`src/rtl/soc_pkg.sv`:
```
// Shared SoC types for the data-side peripheral interconnect: OBI request and
// response structs, address-map rule type, the error-responder read pattern and
// the default six-rule peripheral map with its PMA attributes.
package soc_pkg;

  localparam int unsigned AidWidth = 4;

  localparam logic [31:0] ErrRdata = 32'hBADCAB1E;

  typedef struct packed {
    logic [31:0] idx;
    logic [31:0] start_addr;  // inclusive
    logic [31:0] end_addr;    // exclusive
  } addr_map_rule_t;

  typedef struct packed {
    logic [31:0]         addr;
    logic                we;
    logic [3:0]          be;
    logic [31:0]         wdata;
    logic [AidWidth-1:0] aid;
  } obi_a_chan_t;

  typedef struct packed {
    logic        req;
    obi_a_chan_t a;
  } sbr_obi_req_t;

  typedef struct packed {
    logic [31:0]         rdata;
    logic [AidWidth-1:0] rid;
    logic                err;
  } obi_r_chan_t;

  typedef struct packed {
    logic        gnt;
    logic        rvalid;
    obi_r_chan_t r;
  } sbr_obi_rsp_t;

  localparam int unsigned PeriphNumRules = 6;

  // Port 0 is the internal error responder, so rule indices start at 1.
  localparam addr_map_rule_t [PeriphNumRules-1:0] PeriphAddrMap = '{
    0: '{idx: 32'd1, start_addr: 32'h0000_0000, end_addr: 32'h1000_0000},  // flash
    1: '{idx: 32'd2, start_addr: 32'h1000_0000, end_addr: 32'h2000_0000},  // SRAM
    2: '{idx: 32'd3, start_addr: 32'h2000_0000, end_addr: 32'h3000_0000},  // PSRAM
    3: '{idx: 32'd4, start_addr: 32'h3000_0000, end_addr: 32'h3000_1000},  // UART0
    4: '{idx: 32'd5, start_addr: 32'h4000_0000, end_addr: 32'h4000_1000},  // fabric config
    5: '{idx: 32'd6, start_addr: 32'h5000_0000, end_addr: 32'h6000_0000}   // fabric
  };

  typedef struct packed {
    logic cacheable;
    logic executable;
  } pma_t;

  localparam pma_t [PeriphNumRules-1:0] PeriphPma = '{
    0: '{cacheable: 1'b1, executable: 1'b1},
    1: '{cacheable: 1'b1, executable: 1'b1},
    2: '{cacheable: 1'b1, executable: 1'b1},
    3: '{cacheable: 1'b0, executable: 1'b0},
    4: '{cacheable: 1'b0, executable: 1'b0},
    5: '{cacheable: 1'b0, executable: 1'b0}
  };

endpackage

```
`src/rtl/obi_periph_demux_if.sv`:
```
// Manager-side OBI link of the peripheral demux: one request struct from the
// crossbar and one response struct back to it.
interface obi_periph_demux_if
  import soc_pkg::*;
();
  sbr_obi_req_t req;
  sbr_obi_rsp_t rsp;

  modport master (output req, input rsp);
  modport slave  (input req, output rsp);
endinterface

```
`src/rtl/obi_err_sbr.sv`:
```
// OBI error subordinate: always ready, answers every accepted request one cycle
// later with err = 1, rdata = ErrRdata and the request's aid.
// Optional build macro OBI_DEMUX_ERR_CAPTURE_EN adds a sticky first-error
// address capture with a clear input.
module obi_err_sbr
  import soc_pkg::*;
(
  input  logic         clk_i,
  input  logic         rst_i,
  input  sbr_obi_req_t req_i,
  output sbr_obi_rsp_t rsp_o
`ifdef OBI_DEMUX_ERR_CAPTURE_EN
  ,
  output logic         err_valid_o,
  output logic [31:0]  err_addr_o,
  input  logic         err_clear_i
`endif
);

  logic                rvalid_r;
  logic [AidWidth-1:0] rid_r;

  // Response register: one response per accepted request, next cycle.
  always_ff @(posedge clk_i) begin
    if (rst_i) begin
      rvalid_r <= 1'b0;
      rid_r    <= '0;
    end else begin
      rvalid_r <= req_i.req;
      if (req_i.req) begin
        rid_r <= req_i.a.aid;
      end else begin
        rid_r <= rid_r;
      end
    end
  end

  // Grant is unconditional so the grant path has no dependency on req.
  always_comb begin
    rsp_o         = '0;
    rsp_o.gnt     = 1'b1;
    rsp_o.rvalid  = rvalid_r;
    rsp_o.r.rdata = ErrRdata;
    rsp_o.r.rid   = rid_r;
    rsp_o.r.err   = 1'b1;
  end

`ifdef OBI_DEMUX_ERR_CAPTURE_EN
  logic        err_valid_r;
  logic [31:0] err_addr_r;

  // First-error capture; clear wins over a capture in the same cycle.
  always_ff @(posedge clk_i) begin
    if (rst_i) begin
      err_valid_r <= 1'b0;
      err_addr_r  <= 32'h0000_0000;
    end else if (err_clear_i) begin
      err_valid_r <= 1'b0;
    end else if (req_i.req && !err_valid_r) begin
      err_valid_r <= 1'b1;
      err_addr_r  <= req_i.a.addr;
    end else begin
      err_valid_r <= err_valid_r;
    end
  end

  assign err_valid_o = err_valid_r;
  assign err_addr_o  = err_addr_r;

  logic unused_req_s;
  assign unused_req_s = ^{req_i.a.we, req_i.a.be, req_i.a.wdata};
`else
  logic unused_req_s;
  assign unused_req_s = ^{req_i.a.addr, req_i.a.we, req_i.a.be, req_i.a.wdata};
`endif

endmodule

```
`src/rtl/obi_periph_demux_chk.sv`:
```
// Property checker for the outstanding-transaction counter: a response must
// never retire while nothing is outstanding.
module obi_periph_demux_chk (
  input logic clk_i,
  input logic rst_i,
  input logic dec_i,
  input logic cnt_zero_i
);

  // Response retiring with an empty counter would underflow it.
  no_underflow_a: assert property (@(posedge clk_i) disable iff (rst_i) !(dec_i && cnt_zero_i));

endmodule

```
`src/rtl/obi_periph_demux.sv`:
```
// OBI address-decoding demux from the data-side crossbar to the peripheral
// subordinates. Requests and responses are combinational; an outstanding
// counter plus the last granted target keep responses in order by refusing a
// new target until the previous one has drained. Port 0 is never driven: the
// internal obi_err_sbr answers unmapped addresses.
// Optional build macro OBI_DEMUX_ERR_CAPTURE_EN exposes the error capture ports.
module obi_periph_demux
  import soc_pkg::*;
#(
  parameter int unsigned                    NumRules = 6,
  parameter int unsigned                    NumSbr   = 7,
  parameter int unsigned                    MaxTrans = 4,
  parameter addr_map_rule_t [NumRules-1:0]  AddrMap  = '0
) (
  input  logic                       clk_i,
  input  logic                       rst_i,
  obi_periph_demux_if.slave          mgr,
  output sbr_obi_req_t [NumSbr-1:0]  sbr_req_o,
  input  sbr_obi_rsp_t [NumSbr-1:0]  sbr_rsp_i,
  output logic                       busy_o
`ifdef OBI_DEMUX_ERR_CAPTURE_EN
  ,
  output logic                       err_valid_o,
  output logic [31:0]                err_addr_o,
  input  logic                       err_clear_i
`endif
);

  localparam int unsigned CntWidth = $clog2(MaxTrans + 1);
  localparam int unsigned SelWidth = (NumSbr > 1) ? $clog2(NumSbr) : 1;

  typedef logic [SelWidth-1:0] sel_t;

  // Lowest-indexed matching rule wins; no match selects the error responder.
  function automatic sel_t decode(input logic [31:0] addr);
    sel_t s;
    logic hit;
    s   = '0;
    hit = 1'b0;
    for (int i = 0; i < NumRules; i++) begin
      if (!hit && (addr >= AddrMap[i].start_addr) && (addr < AddrMap[i].end_addr)) begin
        s   = AddrMap[i].idx[SelWidth-1:0];
        hit = 1'b1;
      end
    end
    return s;
  endfunction

  logic [CntWidth-1:0] cnt_r;
  sel_t                cur_sel_r;
  sel_t                sel_s;
  logic                stall_s;
  logic                sel_gnt_s;
  logic                gnt_s;
  logic                inc_s;
  logic                dec_s;
  sbr_obi_req_t        err_req_s;
  sbr_obi_rsp_t        err_rsp_s;
  sbr_obi_rsp_t        cur_rsp_s;
  sbr_obi_rsp_t        mgr_rsp_s;

  // Decode, stall, request fan-out and response mux.
  always_comb begin
    sel_s     = decode(mgr.req.a.addr);
    cur_rsp_s = err_rsp_s;
    sel_gnt_s = err_rsp_s.gnt;
    for (int k = 1; k < NumSbr; k++) begin
      if (cur_sel_r == sel_t'(k)) begin
        cur_rsp_s = sbr_rsp_i[k];
      end
      if (sel_s == sel_t'(k)) begin
        sel_gnt_s = sbr_rsp_i[k].gnt;
      end
    end
    // A response retiring this cycle frees a slot, so a full counter does not
    // stall then; switching targets still waits for a fully drained counter.
    stall_s = ((cnt_r == CntWidth'(MaxTrans)) && !cur_rsp_s.rvalid) ||
              ((cnt_r != '0) && (sel_s != cur_sel_r));
    gnt_s   = mgr.req.req && sel_gnt_s && !stall_s;
    inc_s   = gnt_s;
    dec_s   = cur_rsp_s.rvalid;

    sbr_req_o = '0;
    for (int k = 1; k < NumSbr; k++) begin
      sbr_req_o[k].a   = mgr.req.a;
      sbr_req_o[k].req = mgr.req.req && !stall_s && (sel_s == sel_t'(k));
    end
    err_req_s     = '0;
    err_req_s.a   = mgr.req.a;
    err_req_s.req = mgr.req.req && !stall_s && (sel_s == '0);

    mgr_rsp_s        = '0;
    mgr_rsp_s.gnt    = gnt_s;
    mgr_rsp_s.rvalid = cur_rsp_s.rvalid;
    mgr_rsp_s.r      = cur_rsp_s.r;
  end

  assign mgr.rsp = mgr_rsp_s;
  assign busy_o  = (cnt_r != '0);

  // Outstanding counter and the target that owns the outstanding responses.
  always_ff @(posedge clk_i) begin
    if (rst_i) begin
      cnt_r     <= '0;
      cur_sel_r <= '0;
    end else begin
      if (inc_s && !dec_s) begin
        cnt_r <= cnt_r + CntWidth'(1);
      end else if (dec_s && !inc_s) begin
        cnt_r <= cnt_r - CntWidth'(1);
      end else begin
        cnt_r <= cnt_r;
      end
      if (inc_s) begin
        cur_sel_r <= sel_s;
      end else begin
        cur_sel_r <= cur_sel_r;
      end
    end
  end

  obi_err_sbr u_err_sbr (
    .clk_i       (clk_i),
    .rst_i       (rst_i),
    .req_i       (err_req_s),
    .rsp_o       (err_rsp_s)
`ifdef OBI_DEMUX_ERR_CAPTURE_EN
    ,
    .err_valid_o (err_valid_o),
    .err_addr_o  (err_addr_o),
    .err_clear_i (err_clear_i)
`endif
  );

  obi_periph_demux_chk u_chk (
    .clk_i      (clk_i),
    .rst_i      (rst_i),
    .dec_i      (dec_s),
    .cnt_zero_i (cnt_r == '0)
  );

  logic unused_rsp0_s;
  assign unused_rsp0_s = ^sbr_rsp_i[0];

endmodule

```
`src/flat_wrapper.sv`:
```
// flat-port wrapper written by rule: the top's interface ports become plain ports
module obi_periph_demux_flat import soc_pkg::*;
#(
  parameter int unsigned                    NumRules = 6,
  parameter int unsigned                    NumSbr   = 7,
  parameter int unsigned                    MaxTrans = 4,
  parameter addr_map_rule_t [NumRules-1:0]  AddrMap  = '0
)
  (clk_i, rst_i, sbr_req_o, sbr_rsp_i, busy_o, mgr_req, mgr_rsp);
  obi_periph_demux_if mgr_i ();
  input  logic clk_i;
  input  logic rst_i;
  output sbr_obi_req_t [NumSbr-1:0] sbr_req_o;
  input  sbr_obi_rsp_t [NumSbr-1:0] sbr_rsp_i;
  output logic busy_o;
  input wire logic [$bits(mgr_i.req)-1:0] mgr_req;
  output wire logic [$bits(mgr_i.rsp)-1:0] mgr_rsp;
  assign mgr_i.req = mgr_req;
  assign mgr_rsp = mgr_i.rsp;
  obi_periph_demux #(.NumRules(NumRules), .NumSbr(NumSbr), .MaxTrans(MaxTrans), .AddrMap(AddrMap)) u_core (.clk_i(clk_i), .rst_i(rst_i), .mgr(mgr_i), .sbr_req_o(sbr_req_o), .sbr_rsp_i(sbr_rsp_i), .busy_o(busy_o));
endmodule
```
`config.mk`:
```
export PLATFORM = ihp-sg13g2
export DESIGN_NAME = obi_periph_demux_flat
export DESIGN_NICKNAME = d
export VERILOG_FILES = /design/src/rtl/soc_pkg.sv /design/src/rtl/obi_periph_demux_if.sv /design/src/rtl/obi_err_sbr.sv /design/src/rtl/obi_periph_demux_chk.sv /design/src/rtl/obi_periph_demux.sv /design/src/flat_wrapper.sv
export SDC_FILE = /design/constraint.sdc
export NUM_CORES = 1
export LEC_CHECK = 0
export BUFFER_PORTS_ARGS = -buffer_cell sg13g2_buf_2
export CAP_MARGIN = 20
export CORE_AREA = 18 18 292 295
export DETAILED_ROUTE_END_ITERATION = 7
export DIE_AREA = 0 0 310 313
export HOLD_SLACK_MARGIN = 0.05
export MAX_ROUTING_LAYER = Metal4
export RECOVER_POWER = 25
export SLEW_MARGIN = 20
export SYNTH_ARGS = -nofsm -noshare
export SYNTH_HDL_FRONTEND = slang
export SYNTH_SLANG_ARGS = --single-unit
```
`constraint.sdc`:
```
create_clock -name clk_i -period 0.8 [get_ports clk_i]
set_input_delay 0.04 -clock clk_i [delete_from_list [all_inputs] [get_ports clk_i]]
set_output_delay 0.04 -clock clk_i [all_outputs]
set_load 0.05 [all_outputs]
```
==> results.yml, run 1 <==
yosys:
  yosys-top-cells-count: "554 x buf_1, 12 x nor2b_1, 8 x dfrbpq_1"
  synthesis.area_per_instance_sq_um: 8.03
  synth_seq_area_share_pct: 8.13
  ys_warn_count: 1
  synth_top_cell_area_share_pct: 83.4
  yosysUniqueCellTypes: 18
  ys_ff_latch: 8
  synthFlopType: "dfrbpq_1"
  yosysMostFrequentCell: "buf_1"
  synthCells: 600
  synth.cell_area_sq_um: 4820
  yosysTopAreaCell: "buf_1"
  synth_area_leaders: "buf_1 83%, dfrbpq_1 8.1%, mux2_1 2.3%"
cells_and_area:
  seqCellArea_sq_um: 397
  drive_above_1_share_pct: 23.6
  fillers: 5951
  layout.cells.non_filler: 208
  multi_input_area_sq_um: 381
  layout.nets: 559
  antenna_cells: 0
  syn_to_final_growth_pct: -55.9
global_route:
  grt_overflow: 0
  antenna_found_initial: 0
  grt_pass1_wl_um: 18000
  grt_max_degree: 9
  grt.total_usage_pct: 2.64
  grt_pass1_vias: 1170
pwr:
  p_per_area_nw_per_um2: 904
  total_power_mw: 1.92
  peakVddDrop_mv: 4.84
  power_leakage_nw: 4560
floorplanning:
  ios: 907
  die_w_um: 310
  die-area_sq_um: 97000
  die_h_um: 313
  rows: 73
  taps: 0
  initial_core_util_pct: 6.38
  coreArea_sq_um: 75500
worst_setup_path:
  end_kind: "output port"
  cp_cell_sequence: "nor2_2, a21oi_2, buf_8, buf_4"
  rr_startpoint: "u_core.cnt_r[1]"
  r2r_cells: 4
  r2r_setup_slack_ps: 70
  worstSetupEndpoint: "mgr_rsp[38]"
  worstPathRequired_ps: 760
  cp_slowest_cell: "dfrbpq_1"
  crit_arrival_ps: 710
  worstPathMaxFanout: 6
  critical_path.startpoint: "u_core.cnt_r[1]"
  path_class: "flip-flop to output port"
  worstReg2RegEnd: "u_core.u_err_sbr.rid_r[2]"
  worstSetupStartpointType: "flip-flop"
  slowest_delay_ps: 210
routing:
  dr.pass1.iters: 6
  ant_nets: 0
  route.detailed.drc: 0
  post_drt_wl_per_cell_um: 74.1
  drt_iter0_drc: 85
  routed_wl_um: 15400
  vias: 1091
  viasPerCell: 5.25
sta:
  min_period_ps: 750
  fin_skew_ps: 8.39
  whs_ps: 80.1
  fin_crit_sh_pct: 93.8
  max_freq_mhz: 1330
  hold_viol: 0
  maxSlewViolCount: 0
  setup_tns_ps: 0
  rsz0062_at_grt: "no"
  slew_headroom_pct: 94.9
  drv_fanout: 0
  finalSetupViolCount: 0
  tightest_slew_ps: 127
clock_network:
  root_buffer: "buf_8"
  clock-sinks: 8
  cts_hold_buf: 0
  cts_tree: "built"
  ctsHtreeMaxLevel: 1
  cts_buffers: 3
  clk_path_buf_depth: 2
  clkLatencyLatePin_ps: 130
  clkTransAtPathRegs_ps: 30
worst_hold_path:
  worst_hold_path_type: "input port to output port"
placement:
  hpwl_um: 14200
  io_buffer_count: 37
  globalplace.congestion: 0.698
  place_inst: 205
outcome:
  status: "completed"
run:
  drv_cap: 0
==> what timing repair did <==
action,CTS,global route
pin swaps,0,1
setup endpoints to repair,1,1
resized for setup,2,2
setup buffers,0,0
==> metrics by stage <==
step / cell area (sq um) / utilization [%] / setup slack (ps)
floorplan: 5680 / - / 107
finish: 2120 / 2.81 / 49.6
CTS: 2120 / 2.81 / 14.1
global placement: 2040 / 2.71 / 28.8
global route: 2120 / 2.81 / 4.04
detailed placement: 2040 / 2.71 / 33.3
==> power by group <==
group / switching (mW) / total [mW] / internal [mW]
logic: 0.769 / 0.887 / 0.118
registers: 0.0154 / 0.598 / 0.583
clock network: 0.154 / 0.435 / 0.277
total: 0.938 / 1.92 / 0.978
==> worst max-delay path, delay by kind of cell (launching register included) <==
family	cells	cell delay, ps
AO/OA/AOI/OAI	1	70
buffers and inverters	2	230
flip-flops	1	210
AND/OR/NAND/NOR	1	60
==> registers in the layout (all words and copies together) (netlist names) <==
register and flops:
u_core.u_err_sbr.rvalid_r 1, u_core.u_err_sbr.rid_r 4, u_core.cnt_r 3
==> worst min-delay path by stage <==
stage,start,end,slack [ps],cells after the start
3_3_place_gp,mgr_req[16],sbr_req_o[238],80,0
3_5_place_dp,mgr_req[16],sbr_req_o[238],80,0
6_report,mgr_req[16],sbr_req_o[238],80,0
4_1_cts,mgr_req[16],sbr_req_o[238],80,0
5_1_grt,mgr_req[18],sbr_req_o[314],80,0
2_1_floorplan,rst_i,u_core.u_err_sbr.rid_r[0],200,2
==> cell families (layout without fill, tap and decap cells) <==
logic type | after synthesis | count (layout) | synth area share, %
buffers and inverters | 556 | 45 | 83.7
and+or+nand+nor | 23 | 23 | 4.22
DFF | 8 | 8 | 8.13
muxes | 7 | 7 | 2.67
AOI/OAI and AO/OA | 4 | 4 | 1.02
other | 2 | 121 | 0.301
==> cell type report <==
type,instances,area share (%)
Clock buffer,3,3.33
Multi-Input combinational cell,34,17.9
Sequential cell,8,18.7
Tie cell,121,41.3
Timing Repair Buffer,40,18.2
Inverter,2,0.512
==> layer usage <==
| layer | wire, um | GRT usage [%] | vias up |
|---|---|---|---|
| Metal5 | 0 | - | - |
| Metal4 | 952 | 0.626 | 0 |
| Metal3 | 7470 | 3.41 | 107 |
| Metal2 | 7000 | 3.65 | 625 |
| Metal1 | - | - | 359 |
==> placed cells by master, fill, tap and decap left out <==
| cell type | instances |
|---|---|
| buf_4 | 2 |
| dfrbpq_2 | 3 |
| o21ai_1 | 1 |
| buf_1 | 1 |
| tielo | 93 |
| nor2b_2 | 1 |
| nand2_1 | 2 |
| a22oi_1 | 1 |
| dfrbpq_1 | 5 |
| nand2b_1 | 2 |
| nor2_1 | 4 |
| and2_1 | 1 |
| mux2_1 | 6 |
| mux2_2 | 1 |
| nor2_2 | 1 |
| tiehi | 28 |
| a21oi_2 | 1 |
| inv_1 | 2 |
| nor2b_1 | 12 |
| buf_2 | 36 |
| a221oi_1 | 1 |
| buf_8 | 4 |
(Power assumes the default switching activity.)
==> run 2: changes to the inputs <==
--- a/config.mk
+++ b/config.mk
@@ -7,9 +7,10 @@
 export LEC_CHECK = 0
 export BUFFER_PORTS_ARGS = -buffer_cell sg13g2_buf_2
 export CAP_MARGIN = 20
-export CORE_AREA = 18 18 292 295
+export CORE_AREA = 18 18 291 294
+export CTS_BUF_LIST = sg13g2_buf_8 sg13g2_buf_16
 export DETAILED_ROUTE_END_ITERATION = 7
-export DIE_AREA = 0 0 310 313
+export DIE_AREA = 0 0 309 312
 export HOLD_SLACK_MARGIN = 0.05
 export MAX_ROUTING_LAYER = Metal4
 export RECOVER_POWER = 25
==> constraint.sdc (replaced) <==
create_clock -name clk_i -period 0.94 [get_ports clk_i]
set_input_delay 0.047 -clock clk_i [delete_from_list [all_inputs] [get_ports clk_i]]
set_output_delay 0.047 -clock clk_i [all_outputs]
set_load 0.05 [all_outputs]
==> run 2 against run 1 <==
Against the previous run: power shrank 16%; combinational power shrank 15%; routed wire length grew 1.0%; clock power shrank 19%; global-route usage is essentially flat; sequential power shrank 16%; register-to-register slack gained 70 ps; sequential share of layout area shrank 0.18 points; critical path depth is the same; highest routed layer unchanged.
==> results.yml, run 2 (same netlist as run 1, synthesis figures left out) <==
routing:
  dr.pass1.iters: 4
  viasPerCell: 5.07
  vias: 1059
  post_drt_wl_per_cell_um: 74.5
  ant_nets: 0
  route.detailed.drc: 0
  routed_wl_um: 15600
  drt_iter0_drc: 79
cells_and_area:
  drive_above_1_share_pct: 22.0
  layout.nets: 560
  largest_registers: "u_core.u_err_sbr.rid_r (4), u_core.cnt_r (3), u_core.u_err_sbr.rvalid_r (1)"
  syn_to_final_growth_pct: -56.1
  layout.cells.non_filler: 209
  fin_area_sq_um: 2120
  largest_reg_flops: 4
  top_register: "u_core.u_err_sbr.rid_r"
  final_common_cell: "tielo"
  layout_common_cells: "93 x tielo, 38 x buf_2, 28 x tiehi"
  antenna_cells: 0
placement:
  io_buffer_count: 37
  globalplace.congestion: 0.685
  place_inst: 206
  placed_area_sq_um: 2040
  dp_slack_ps: 123
  hpwl_um: 14400
worst_setup_path:
  worstSetupStartpointType: "flip-flop"
  worstPathRequired_ps: 890
  worstPathMaxFanout: 6
  cp_slowest_cell: "dfrbpq_1"
  critical-path-top-delay-family: "flip-flops"
  slowest_delay_ps: 250
  path_class: "flip-flop to output port"
  cp_cell_sequence: "nor2b_2, a21oi_2, buf_8, buf_2"
  r2r_setup_slack_ps: 140
  end_kind: "output port"
  path_buf_inv: 2
  crit_arrival_ps: 780
sta:
  max_freq_mhz: 1210
  fin_skew_ps: 2.14
  maxSlewViolCount: 0
  fin_crit_sh_pct: 87.8
  tightest_slew_ps: 137
  whs_ps: 94.1
  setup_tns_ps: 0
  finalWorstSetupSlack_ps: 115
  min_period_ps: 825
  rsz0062_at_grt: "no"
  drv_fanout: 0
  slew_headroom_pct: 94.5
  hold_viol: 0
  finalSetupViolCount: 0
clock_network:
  clkTransAtPathRegs_ps: 30
  clk_path_buf_depth: 2
  clkLatencyLatePin_ps: 130
  ctsHtreeMaxLevel: 1
  clock-sinks: 8
  post_cts_resized: 0
  cts_setup_buffers: 0
  cts_buffers: 3
  cts_hold_buf: 0
  cts_tree: "built"
  root_buffer: "buf_8"
global_route:
  grt.total_usage_pct: 2.65
  antenna_found_initial: 0
  grt_pass1_vias: 1204
  grt_max_degree: 9
  grt_overflow: 0
  grt_pass1_wl_um: 18100
floorplanning:
  initial_core_util_pct: 6.49
  die_w_um: 309
  die-area_sq_um: 96400
  die_h_um: 312
  coreArea_sq_um: 74200
  taps: 0
  ios: 907
  rows: 72
pwr:
  switchingPower_mw: 0.783
  p_comb_share_pct: 46.8
  p_per_area_nw_per_um2: 763
  power_leakage_nw: 4490
  clkPwrFrac_pct: 21.9
  peakVddDrop_mv: 3.83
  swShare_pct: 48.5
  internal-power_mw: 0.827
  p_seq_share_pct: 31.3
outcome:
  status: "completed"
run:
  drv_cap: 0
worst_hold_path:
  worst_hold_path_type: "input port to output port"
[run 2: final cells by class]
| type | instances | area, sq um |
|---|---|---|
| Fill cell | 5827 | 72100 |
| Tie cell | 121 | 878 |
| Sequential cell | 8 | 392 |
| Timing Repair Buffer | 41 | 383 |
| Multi-Input combinational cell | 34 | 381 |
| Clock buffer | 3 | 70.8 |
| Inverter | 2 | 10.9 |
[run 2: metal layers]
metal   wire, um  track usage [%]  part of all wire, %  up-vias
Metal5         0                -                    0        -
Metal4       635            0.434                  4.1        0
Metal3      7590             3.46                   49       88
Metal2      7350             3.86                   47      609
Metal1         -                -                    -      362
[run 2: power groups by stage]
stage	Sequential (mW)	Combinational, mW	Clock, mW
finish	0.505	0.755	0.354
global route	0.508	0.790	0.382
CTS	0.506	0.736	0.371
detailed placement	0.510	0.735	0
global placement	0.510	0.734	0
floorplan	0.527	2.58	0
[run 2: per-stage QoR]
| step | util (%) | power, mW |
|---|---|---|
| 2_1_floorplan | - | 3.11 |
| 3_3_place_gp | 2.76 | 1.24 |
| 3_5_place_dp | 2.76 | 1.25 |
| 4_1_cts | 2.85 | 1.61 |
| 5_1_grt | 2.85 | 1.68 |
| 6_report | 2.85 | 1.61 |
[run 2: final timing paths]
path	startpoint	to	cells after the start
hold reg to reg	u_core.cnt_r[2]	u_core.cnt_r[2]	2
setup reg to reg	u_core.u_err_sbr.rvalid_r	u_core.u_err_sbr.rid_r[0]	4
setup / recovery	u_core.u_err_sbr.rvalid_r	mgr_rsp[38]	4
hold / removal	mgr_req[7]	sbr_req_o[229]	0
==> run 3: changes to the inputs <==
==> constraint.sdc (replaced) <==
create_clock -name clk_i -period 0.94 [get_ports clk_i]
set_input_delay 0.094 -clock clk_i [delete_from_list [all_inputs] [get_ports clk_i]]
set_output_delay 0.094 -clock clk_i [all_outputs]
set_load 0.05 [all_outputs]
==> run 3 against run 2 <==
Against the previous run: die area unchanged; via count increased by 0.19%; sequential share of layout area about the same; maximum frequency decreased by 0.34%; non-clock buffer count unchanged; core utilization about the same; sequential power about the same; power increased by 0.12%; critical endpoint unchanged; global-route usage unchanged; routed wire length about the same; setup slack got worse by 2.8 ps.
==> results.yml, run 3 (same netlist as run 1, synthesis figures left out) <==
outcome:
  status: "completed"
floorplanning:
  initial_core_util_pct: 6.49
  die-area_sq_um: 96400
  ios: 907
  die_h_um: 312
  rows: 72
  coreArea_sq_um: 74200
  die_w_um: 309
  taps: 0
routing:
  wl_metal2_um: 7350
  vias: 1061
  dr.pass1.iters: 4
  routed_wl_um: 15600
  wl_metal3_um: 7590
  ant_nets: 0
  route.detailed.drc: 0
  drt_iter0_drc: 70
  post_drt_wl_per_cell_um: 74.5
  viasPerCell: 5.08
  routed-wl-metal4_um: 635
global_route:
  grt_max_degree: 9
  grt_pass1_vias: 1204
  grt_pass1_wl_um: 18100
  grt.total_usage_pct: 2.65
  antenna_found_initial: 0
  grt_overflow: 0
clock_network:
  post_cts_resized: 0
  ctsHtreeMaxLevel: 1
  root_buffer: "buf_8"
  cts_hold_buf: 0
  clkTransAtPathRegs_ps: 30
  cts_buffers: 3
  cts_setup_buffers: 0
  clkLatencyLatePin_ps: 130
  clock-sinks: 8
  clk_path_buf_depth: 2
  cts_tree: "built"
sta:
  rsz0062_at_grt: "no"
  finalWorstSetupSlack_ps: 112
  drv_fanout: 0
  setup_tns_ps: 0
  min_period_ps: 828
  tightest_slew_ps: 137
  finalSetupViolCount: 0
  fin_skew_ps: 2.19
  whs_ps: 188
  fin_crit_sh_pct: 88.1
  slew_headroom_pct: 94.5
  hold_viol: 0
  maxSlewViolCount: 0
  max_freq_mhz: 1210
worst_hold_path:
  worst_hold_path_type: "input port to output port"
  min_to: "sbr_req_o[229]"
  worstHoldStart: "mgr_req[7]"
  hold_path_depth: 0
cells_and_area:
  drive_above_1_share_pct: 22.5
  final_common_cell: "tielo"
  final_util_pct: 2.86
  largest_registers: "u_core.u_err_sbr.rid_r (4), u_core.cnt_r (3), u_core.u_err_sbr.rvalid_r (1)"
  antenna_cells: 0
  layout.nets: 560
  fin_area_sq_um: 2120
  top_register: "u_core.u_err_sbr.rid_r"
  largest_reg_flops: 4
  syn_to_final_growth_pct: -55.9
  layout_common_cells: "93 x tielo, 37 x buf_2, 28 x tiehi"
  layout.cells.non_filler: 209
worst_setup_path:
  end_kind: "output port"
  rr_startpoint: "u_core.cnt_r[1]"
  worstSetupStartpointType: "flip-flop"
  crit_arrival_ps: 730
  worstPathMaxFanout: 5
  worstReg2RegEnd: "u_core.u_err_sbr.rid_r[0]"
  r2r_cells: 4
  r2r_setup_slack_ps: 160
  worstPathRequired_ps: 850
  path_class: "flip-flop to output port"
pwr:
  total_power_mw: 1.62
  power_leakage_nw: 4490
  peakVddDrop_mv: 3.83
  p_per_area_nw_per_um2: 762
placement:
  hpwl_um: 14400
  dp_slack_ps: 123
  place_inst: 206
  io_buffer_count: 37
  placed_area_sq_um: 2040
  globalplace.congestion: 0.685
run:
  drv_cap: 0
run 3: changes by cell type in the layout (fill, tap and decap cells not counted):
| cell | delta |
|---|---|
| dfrbpq_2 | +1 |
| buf_4 | +1 |
| buf_2 | -1 |
| dfrbpq_1 | -1 |
run 3: worst max path at each step:
stage / from / to / slack, ps / cells past startpoint
2_1_floorplan: u_core.cnt_r[0] / mgr_rsp[38] / 220 / 3
3_3_place_gp: u_core.u_err_sbr.rvalid_r / u_core.u_err_sbr.rid_r[1] / 140 / 4
3_5_place_dp: u_core.u_err_sbr.rvalid_r / u_core.u_err_sbr.rid_r[0] / 120 / 4
4_1_cts: u_core.u_err_sbr.rvalid_r / mgr_rsp[38] / 30 / 4
5_1_grt: u_core.cnt_r[1] / mgr_rsp[38] / 20 / 4
6_report: u_core.cnt_r[1] / mgr_rsp[38] / 110 / 4
run 3: layout make-up:
class / count / area, sq um
multi-input cells: 34 / 381
tie cells: 121 / 878
inverters: 2 / 10.9
flip-flops and latches: 8 / 394
clock buffers: 3 / 70.8
fillers: 5828 / 72100
repair buffers: 41 / 388
run 3: worst max-delay path, stage by stage (launching register included):
cell      delay (ps)
dfrbpq_1         220
nor2_2            70
a21oi_2           90
buf_8            100
buf_4            120
run 3: power by group:
group / switching [mW] / internal (mW) / total, mW
clock: 0.115 / 0.235 / 0.355
combinational: 0.655 / 0.101 / 0.756
sequential: 0.0122 / 0.494 / 0.506
total: 0.783 / 0.830 / 1.62
run 3: routing by layer:
layer   vias up  global-route usage (%)  part of all wire [%]
Metal4        0                   0.434                   4.1
Metal3       88                    3.46                    49
Metal5        -                       -                     0
Metal1      362                       -                     -
Metal2      611                    3.86                    47
